==> src/rtl/fetch_pc_unit.sv <==
// fetch_pc_unit: fetch-stage PC generator driving a synchronous instruction memory
// Ports: clk/rst_n (sync active-low); redirects next_select/jal_target (decode),
//   branch_result/branch_target and Jalr/jalr_target (execute); load stalls RUN;
//   imem_addr/imem_rdata talk to the memory; pre_address_fetch/instruction_fetch/
//   fetch_valid feed IF/ID; misalign_err is sticky when FETCH_MISALIGN_TRAP_EN is defined.
module fetch_pc_unit #(
  parameter int ADDRESS = 32,
  parameter int INSTRUCTION = 32,
  parameter logic [ADDRESS-1:0] RESET_PC = '0,
  parameter int FLUSH_CYCLES = 2
) (
  input  logic clk,
  input  logic rst_n,
  input  logic next_select,
  input  logic [ADDRESS-1:0] jal_target,
  input  logic branch_result,
  input  logic [ADDRESS-1:0] branch_target,
  input  logic Jalr,
  input  logic [ADDRESS-1:0] jalr_target,
  input  logic load,
  output logic [ADDRESS-1:0] imem_addr,
  input  logic [INSTRUCTION-1:0] imem_rdata,
  output logic [ADDRESS-1:0] pre_address_fetch,
  output logic [INSTRUCTION-1:0] instruction_fetch,
  output logic fetch_valid,
  output logic misalign_err
);
  typedef enum logic [1:0] {BOOT, RUN, FLUSH} state_t;
  state_t state_q, state_d;
  logic [ADDRESS-1:0] pc_q, pc_d, target;
  logic [2:0] cnt_q, cnt_d;
  logic redirect;
  always_comb begin
    redirect = branch_result | Jalr | next_select;
    target = branch_result ? branch_target : Jalr ? jalr_target : jal_target;
    pc_d = redirect ? {target[ADDRESS-1:2], 2'b00}
         : ((state_q == RUN && load) || state_q == FLUSH) ? pc_q
         : pc_q + ADDRESS'(4);
    state_d = (redirect && FLUSH_CYCLES != 0) ? FLUSH
            : (!redirect && state_q == FLUSH && cnt_q != 3'd1) ? FLUSH
            : RUN;
    cnt_d = redirect ? 3'(FLUSH_CYCLES) : state_q == FLUSH ? cnt_q - 3'd1 : 3'd0;
  end
  // pc_q always tracks the address whose data the memory returns this cycle
  always_ff @(posedge clk) begin
    if (!rst_n) begin
      pc_q <= RESET_PC - ADDRESS'(4);
      state_q <= BOOT;
      cnt_q <= 3'd0;
    end else begin
      pc_q <= pc_d;
      state_q <= state_d;
      cnt_q <= cnt_d;
    end
  end
`ifdef FETCH_MISALIGN_TRAP_EN
  logic err_q;
  always_ff @(posedge clk) begin
    if (!rst_n) err_q <= 1'b0;
    else err_q <= err_q | (redirect & |target[1:0]);
  end
  assign misalign_err = err_q;
`else
  assign misalign_err = 1'b0;
`endif
  // a redirect kills the younger instruction in the cycle it appears
  assign fetch_valid = state_q == RUN && !redirect;
  assign imem_addr = pc_d;
  assign pre_address_fetch = fetch_valid ? pc_q : '0;
  assign instruction_fetch = fetch_valid ? imem_rdata : '0;
endmodule

==> config.mk <==
export PLATFORM = asap7
export DESIGN_NAME = fetch_pc_unit
export DESIGN_NICKNAME = d
export VERILOG_FILES = /design/src/rtl/fetch_pc_unit.sv
export SDC_FILE = /design/constraint.sdc
export NUM_CORES = 1
export LEC_CHECK = 0
export ABC_AREA = 1
export BUFFER_PORTS_ARGS = -buffer_cell BUFx2_ASAP7_75t_R
export CAP_MARGIN = 0
export CORE_UTILIZATION = 40
export CORNER = TC
export CTS_BUF_LIST = BUFx4_ASAP7_75t_R
export CTS_CLUSTER_DIAMETER = 10
export CTS_CLUSTER_SIZE = 10
export DETAILED_ROUTE_END_ITERATION = 8
export PLACE_DENSITY = 0.72
export SYNTH_ARGS = -nofsm -noshare
export SYNTH_HDL_FRONTEND = slang
export SYNTH_SLANG_ARGS = --single-unit
==> constraint.sdc <==
# times in ps, capacitances in fF
create_clock -name clk -period 660 [get_ports clk]
set_clock_uncertainty 15 [all_clocks]
set_input_delay 99 -clock clk [delete_from_list [all_inputs] [get_ports clk]]
set_output_delay 99 -clock clk [all_outputs]
set_load 0.5 [all_outputs]
==> impl_metrics.yaml, run 1 <==
sta:
  period_needed_ps: 517
  slew_violations: 0
  hold_viol_final: 0
  fin_setup_tns_ps: 0
  worst_pin_slew_ps: 193
  rsz0062_at_grt: "no"
  relSlewSlack: 0.397
  setup_violations: 0
  max_freq_mhz: 1930
  fin_crit_sh: 0.784
synthesis:
  yosysWarnings: 1
  ys_async_sr_fraction: 0
  netlist_instances: 549
  netlist_area_um2: 56.1
  ys_types: 28
  avgSynthCellArea_um2: 0.102
  ys_ff_latch: 37
  synth_flop_cell: "DFFHQNx1"
  yosysSeqAreaShare: 0.192
  synth.top_cell.area_share: 0.192
  synth_nets: 683
  synth.largest_area_cell: "DFFHQNx1"
  ys_top_cells_by_area: "DFFHQNx1 19%, AND2x2 16%, NOR2x1 9.7%"
clock_network:
  htree_num_levels: 2
  ctsResizeCount: 0
  cts-root-buf: "BUFx4"
  numCtsBuffers: 5
  clk_latency_ps: 56
  clk_pin_slew_ps: 23
  post-cts-setup-buffer-count: 0
  holdBufCountCts: 0
  cts_tree: "done"
  cts_max_path_buffers: 2
  cts.sinks: 37
final_layout:
  multi_input_area_um2: 39.7
  nets: 890
  fill_cells: 778
  final_cell_mix: "224 x BUFx2, 102 x AND2x2, 71 x INVx1, 62 x NOR2x1, 48 x NAND2x1"
  drive_above_1_share: 0.544
  register_area_um2: 10.8
  areaGrowthSynthToFinish_pct: 31.8
  fin_area_um2: 73.9
  final_common_cell: "BUFx2"
  diodes: 0
pwr:
  vdd_ir_drop_max_mv: 1.08
  p_leak_uw: 0.0674
  power_density_nw_per_um2: 2770
floorplanning:
  start_util: 0.410
  die-width_um: 13.8
  die_y_um: 13.8
  placementRows: 43
  ios: 232
  core-area_um2: 137
  fp.dieArea_um2: 192
route:
  drt_drc_violations_left: 0
  routedWlPerCell_um: 1.81
  wl_um: 1520
  vias: 5167
  first_pass_iters: 4
  drt_iter0_drc: 90
  avgViaCountPerCell: 6.14
  antenna_left: 0
outcome:
  outcome: "complete, no violations"
placement:
  dpl.hpwl_um: 1320
  portBuffers: 224
  place.gp.congestion: 0.621
  dpl_cell_area_um2: 73.3
critical_path:
  critPathRequiredTime_ps: 546
  cp_max_fo: 42
  arrival_ps: 403
  cp-start-kind: "primary input"
  cp-end-kind: "output port"
  path_class: "in2out"
hold_path:
  hp-class: "reg2reg"
grt:
  grt_max_degree: 46
  grt_use_total: 0.0965
  grt_pass1_vias: 5017
  grt_overflow: 0
  grt_pass1_wl_um: 2440
flow_run:
  max_cap_violations: 0
power by group:
part,internal (uW),switching [uW]
clock network,14.7,21.7
logic,44.5,46.1
registers,71.1,6.54
total,130,74.3
worst max-delay path, stage by stage:
cell and delay (ps):
BUFx2 47, OR3x1 45, BUFx6f 38, INVx2 64
AO21x1 33, AOI21x1 10, INVx1 16, OAI21x1 16
INVx1 11, BUFx2 18
sequential cells by signal, summed over array words and instances (netlist names):
signal	flops
cnt_q	3
pc_q	32
state_q	2
path summary, 6_finish.rpt:
check | startpoint | end | slack [ps] | cells after the start
worst max register to register | state_q[0] | pc_q[24] | 322 | 8
worst min register to register | cnt_q[0] | cnt_q[0] | 51 | 1
worst max-delay path | Jalr | imem_addr[18] | 143 | 10
worst min-delay path | cnt_q[0] | cnt_q[0] | 51 | 1
cell type report:
type,count,share of cell area
repair buffers,229,0.228
clock inverters,2,0.00177
clock buffers,5,0.00690
well taps,86,0.0339
multi-input cells,406,0.537
tie cells,1,0.000592
flip-flops and latches,37,0.146
inverters,76,0.0463
routing by layer:
layer / part of all wire / GRT usage / wire length (um) / up-vias
M1: - / - / - / 2134
M2: 0.40 / 0.228 / 605 / 2565
M3: 0.42 / 0.173 / 635 / 392
M4: 0.15 / 0.0478 / 227 / 76
M5: 0.037 / 0.0258 / 56 / 0
M6: 0 / 0 / 0 / 0
M7: 0 / 0 / 0 / -
stage by stage:
stage               power, uW  setup slack [ps]  utilization  hold WS (ps)  std cells
floorplan                 144               260            -          47.1        549
global placement          170               141        0.536          49.1        835
detailed placement        171               136        0.536          50.8        835
CTS                       206               138        0.541          51.0        842
global route              213               121        0.541          53.9        842
finish                    205               143        0.541          51.4        842
cell usage after synthesis (all sizes together), types with 7 or more instances:
master,instances
OR2,11
AND3,7
OA211,8
NOR2,62
INV,76
AND4,7
AOI21,38
XOR2,7
OAI21,19
OA21,33
AND2,102
OR3,10
NAND2,55
BUF,29
AO21,38
DFFHQN,37
logic make-up after synthesis:
logic type             Yosys count  synth area share
AO/OA/AOI/OAI                  139             0.263
AND/OR/NAND/NOR                260             0.425
other                            1          0.000780
XOR/XNOR                         7            0.0205
buffers and inverters          105            0.0990
flip-flops                      37             0.192
No activity file was read; power rests on OpenSTA's default activity.
==> run 2: changes to the inputs <==
- clock period: 660 -> 539 ps (I/O delays scaled with it)
==> impl_metrics.yaml, run 2 (synthesis results as in run 1) <==
grt:
  grt_use_total: 0.0977
  grt_overflow: 0
  grt_pass1_vias: 5009
  grt_pass1_wl_um: 2450
  grt_max_degree: 42
critical_path:
  rr_worst_depth: 8
  timing.rr.start: "state_q[0]"
  r2r_end: "pc_q[20]"
  cp-end-kind: "output port"
  r2r_slack_ps: 201
  critPathRequiredTime_ps: 443
  cp_max_fo: 8
  arrival_ps: 379
  cp-start-kind: "flip-flop"
  path_class: "reg2out"
hold_path:
  worstHoldStart: "branch_target[9]"
  min_to: "pc_q[9]"
  whs_path_depth: 4
  hp-class: "in2reg"
pwr:
  p_sw_uw: 92.6
  internal-power_uw: 160
  p_leak_uw: 0.0678
  vdd_ir_drop_max_mv: 1.33
  power.share.clock: 0.184
  power_density_nw_per_um2: 3400
  power_frac_seq: 0.376
  p_total_uw: 253
  sw_frac_of_total: 0.366
  power_frac_comb: 0.440
route:
  drt_iter0_drc: 93
  routedWlPerCell_um: 1.82
  wl_um: 1540
  vias: 5246
  avgViaCountPerCell: 6.20
  first_pass_iters: 3
  drt_drc_violations_left: 0
  antenna_left: 0
floorplanning:
  die-width_um: 13.8
  core-area_um2: 137
  fp.dieArea_um2: 192
  placementRows: 43
  start_util: 0.410
  ios: 232
  die_y_um: 13.8
placement:
  dpl.hpwl_um: 1330
  dp.cells: 838
  dp_slack_ps: 109
  portBuffers: 224
  place.gp.congestion: 0.628
final_layout:
  final_cell_mix: "224 x BUFx2, 102 x AND2x2, 71 x INVx1, 62 x NOR2x1, 48 x NAND2x1"
  fin_cells: 846
  diodes: 0
  largest_reg_flops: 32
  fill_cells: 750
  areaGrowthSynthToFinish_pct: 32.4
  regMostFlops: "pc_q"
  drive_above_1_share: 0.546
  final_common_cell: "BUFx2"
  nets: 893
  reg.largest.list: "pc_q (32), cnt_q (3), state_q (2)"
sta:
  worst_pin_slew_ps: 189
  rsz0062_at_grt: "no"
  hold_viol_final: 0
  fin_setup_tns_ps: 0
  setup_ws_ps: 64.4
  max_freq_mhz: 2110
  period_needed_ps: 475
  whs_ps: 50.1
  relSlewSlack: 0.410
  setup_violations: 0
  fin_crit_sh: 0.881
  slew_violations: 0
clock_network:
  cts-root-buf: "BUFx4"
  numCtsBuffers: 5
  ctsResizeCount: 0
  post-cts-setup-buffer-count: 0
  cts_tree: "done"
  holdBufCountCts: 0
  htree_num_levels: 2
  clk_latency_ps: 57
  clk_pin_slew_ps: 23
  cts.sinks: 37
  cts_max_path_buffers: 2
outcome:
  outcome: "complete, no violations"
flow_run:
  max_cap_violations: 0
run 2: cell count changes in the layout (fill, tap and decap cells not counted):
cell and delta:
INVx3 -1, INVx2 +2, BUFx3 +3
run 2: metal layers:
layer | vias up | GRT usage | wire length, um
M7 | - | 0 | 0
M6 | 0 | 0 | 0
M5 | 0 | 0.0277 | 59
M4 | 75 | 0.0618 | 267
M3 | 411 | 0.172 | 637
M2 | 2619 | 0.220 | 577
M1 | 2141 | - | -
run 2: final cells by class:
type | count | area, um^2 | share of cell area
clock buffer | 5 | 0.510 | 0.00687
tap | 86 | 2.51 | 0.0338
multi-input combinational | 406 | 39.7 | 0.535
sequential | 37 | 10.8 | 0.145
inverter | 76 | 3.43 | 0.0462
timing repair buffer | 232 | 17.1 | 0.230
clock inverter | 3 | 0.175 | 0.00236
tie | 1 | 0.0437 | 0.000589
run 2: stage by stage:
step,util,area [um^2]
after floorplan,-,56.1
after global routing,0.543,74.2
final,0.543,74.2
after CTS,0.543,74.2
after detailed placement,0.538,73.6
after global placement,0.538,73.6
run 2: worst max-delay path, cell delays in order, from the launching register on:
cell and delay [ps]:
DFFHQNx1 72, INVx4 17, NAND2x2 11, OAI21x1 42, NOR3x2 55, NAND2x2 41
OA21x2 33, AOI21x1 18, INVx2 10, BUFx2 18
run 2: power by group through the flow:
stage	logic, uW	clock network, uW	registers [uW]
detailed placement	111	0	98.3
floorplan	79.4	0	97.4
global route	117	49.8	95.7
global placement	110	0	98.1
CTS	112	47.5	95.2
finish	111	46.5	95.1
run 2: worst max-delay path by stage:
stage	start	end	slack, ps	depth (start not counted)
after floorplan	branch_result	imem_addr[25]	176	7
after CTS	state_q[0]	imem_addr[28]	67	9
final	state_q[0]	imem_addr[28]	64	9
after detailed placement	Jalr	imem_addr[28]	109	7
after global placement	Jalr	imem_addr[28]	111	7
after global routing	state_q[0]	imem_addr[28]	52	9
==> run 3: changes to the inputs <==
- CORE_UTILIZATION: 40 -> 49
- PLACE_DENSITY: 0.72 -> 0.85
- RECOVER_POWER: default -> 25
==> impl_metrics.yaml, run 3 (synthesis results as in run 1) <==
grt:
  grt_max_degree: 64
  grt_use_total: 0.111
  grt_overflow: 0
  grt_pass1_wl_um: 2380
  grt_pass1_vias: 5055
final_layout:
  reg.largest.list: "pc_q (32), cnt_q (3), state_q (2)"
  regMostFlops: "pc_q"
  drive_above_1_share: 0.542
  areaGrowthSynthToFinish_pct: 31.4
  largest_reg_flops: 32
  final_cell_mix: "226 x BUFx2, 102 x AND2x2, 72 x INVx1, 62 x NOR2x1, 50 x NAND2x1"
  diodes: 0
  nets: 892
  fin_cells: 837
  fin_area_um2: 73.7
  final_util: 0.658
  final_common_cell: "BUFx2"
sta:
  period_needed_ps: 497
  slew_violations: 0
  fin_crit_sh: 0.921
  worst_pin_slew_ps: 205
  setup_violations: 0
  rsz0062_at_grt: "no"
  hold_viol_final: 0
  max_freq_mhz: 2010
  fin_setup_tns_ps: 0
  relSlewSlack: 0.360
pwr:
  p_sw_uw: 92.6
  power_frac_comb: 0.440
  sw_frac_of_total: 0.366
  p_total_uw: 253
  power_density_nw_per_um2: 3430
  p_leak_uw: 0.0671
  power.share.clock: 0.185
  power_frac_seq: 0.376
  internal-power_uw: 160
  vdd_ir_drop_max_mv: 1.76
clock_network:
  htree_num_levels: 2
  cts.sinks: 37
  post-cts-setup-buffer-count: 0
  ctsResizeCount: 0
  cts_tree: "done"
  holdBufCountCts: 0
  clk_latency_ps: 57
  clk_pin_slew_ps: 23
  numCtsBuffers: 5
  cts-root-buf: "BUFx4"
  cts_max_path_buffers: 2
placement:
  dp.cells: 829
  dpl_cell_area_um2: 73.2
  place.gp.congestion: 0.598
  portBuffers: 224
  dpl.hpwl_um: 1290
floorplanning:
  ios: 232
  start_util: 0.501
  placementRows: 39
  die-width_um: 12.7
  core-area_um2: 112
  fp.dieArea_um2: 161
  die_y_um: 12.7
route:
  vias: 5217
  routedWlPerCell_um: 1.80
  wl_um: 1500
  drt_drc_violations_left: 0
  antenna_left: 0
  first_pass_iters: 3
  avgViaCountPerCell: 6.23
  drt_iter0_drc: 66
hold_path:
  hp-class: "in2reg"
critical_path:
  arrival_ps: 401
  cp-end-kind: "output port"
  cp_max_fo: 8
  cp-start-kind: "flip-flop"
  path_class: "reg2out"
  critPathRequiredTime_ps: 443
flow_run:
  max_cap_violations: 0
outcome:
  outcome: "complete, no violations"
[run 3: changes by cell type in the layout (fill, tap and decap cells not counted), sizes merged]
cell,previous run,this run
BUF,237,236
[run 3: power groups by stage]
stage | registers, uW | clock network [uW] | logic (uW)
floorplan | 97.4 | 0 | 79.4
global placement | 98.0 | 0 | 110
detailed placement | 98.1 | 0 | 111
CTS | 95.1 | 46.7 | 111
global route | 95.5 | 49.3 | 117
finish | 95.0 | 46.7 | 111
[run 3: final timing paths]
path	from	to	slack, ps	cells after the start
max	state_q[0]	imem_addr[20]	42	9
min	branch_target[9]	pc_q[9]	49	4
max reg2reg	state_q[0]	pc_q[20]	179	8
min reg2reg	cnt_q[0]	cnt_q[0]	51	1
[run 3: layout make-up]
class	instances	area [um^2]
clock inverters	3	0.175
inverters	76	3.41
flip-flops and latches	37	10.8
multi-input cells	406	39.6
clock buffers	5	0.510
well taps	78	2.27
repair buffers	231	16.9
fillers	636	38.3
tie cells	1	0.0437
[run 3: critical path: stages (launching register included)]
cell and delay, ps:
DFFHQNx1 72, INVx4 15, NAND2x1 14, OAI21x1 45
NOR3x2 53, NAND2x1 55, OA21x2 38, AOI21x1 18
INVx2 10, BUFx2 17
[run 3: stage by stage]
step	setup WS (ps)	hold slack, ps
floorplan	176	47.1
global placement	87.9	48.8
detailed placement	84.9	50.0
CTS	66.4	49.0
global route	33.7	49.8
finish	42.5	49.4
[run 3: per-layer routing]
layer | up-vias | wire length (um) | part of all wire | global-route usage
M1 | 2139 | - | - | -
M2 | 2599 | 540 | 0.36 | 0.240
M3 | 401 | 663 | 0.44 | 0.210
M4 | 78 | 238 | 0.16 | 0.0635
M5 | 0 | 61 | 0.041 | 0.0320
M6 | 0 | 0 | 0 | 0
M7 | - | 0 | 0 | 0
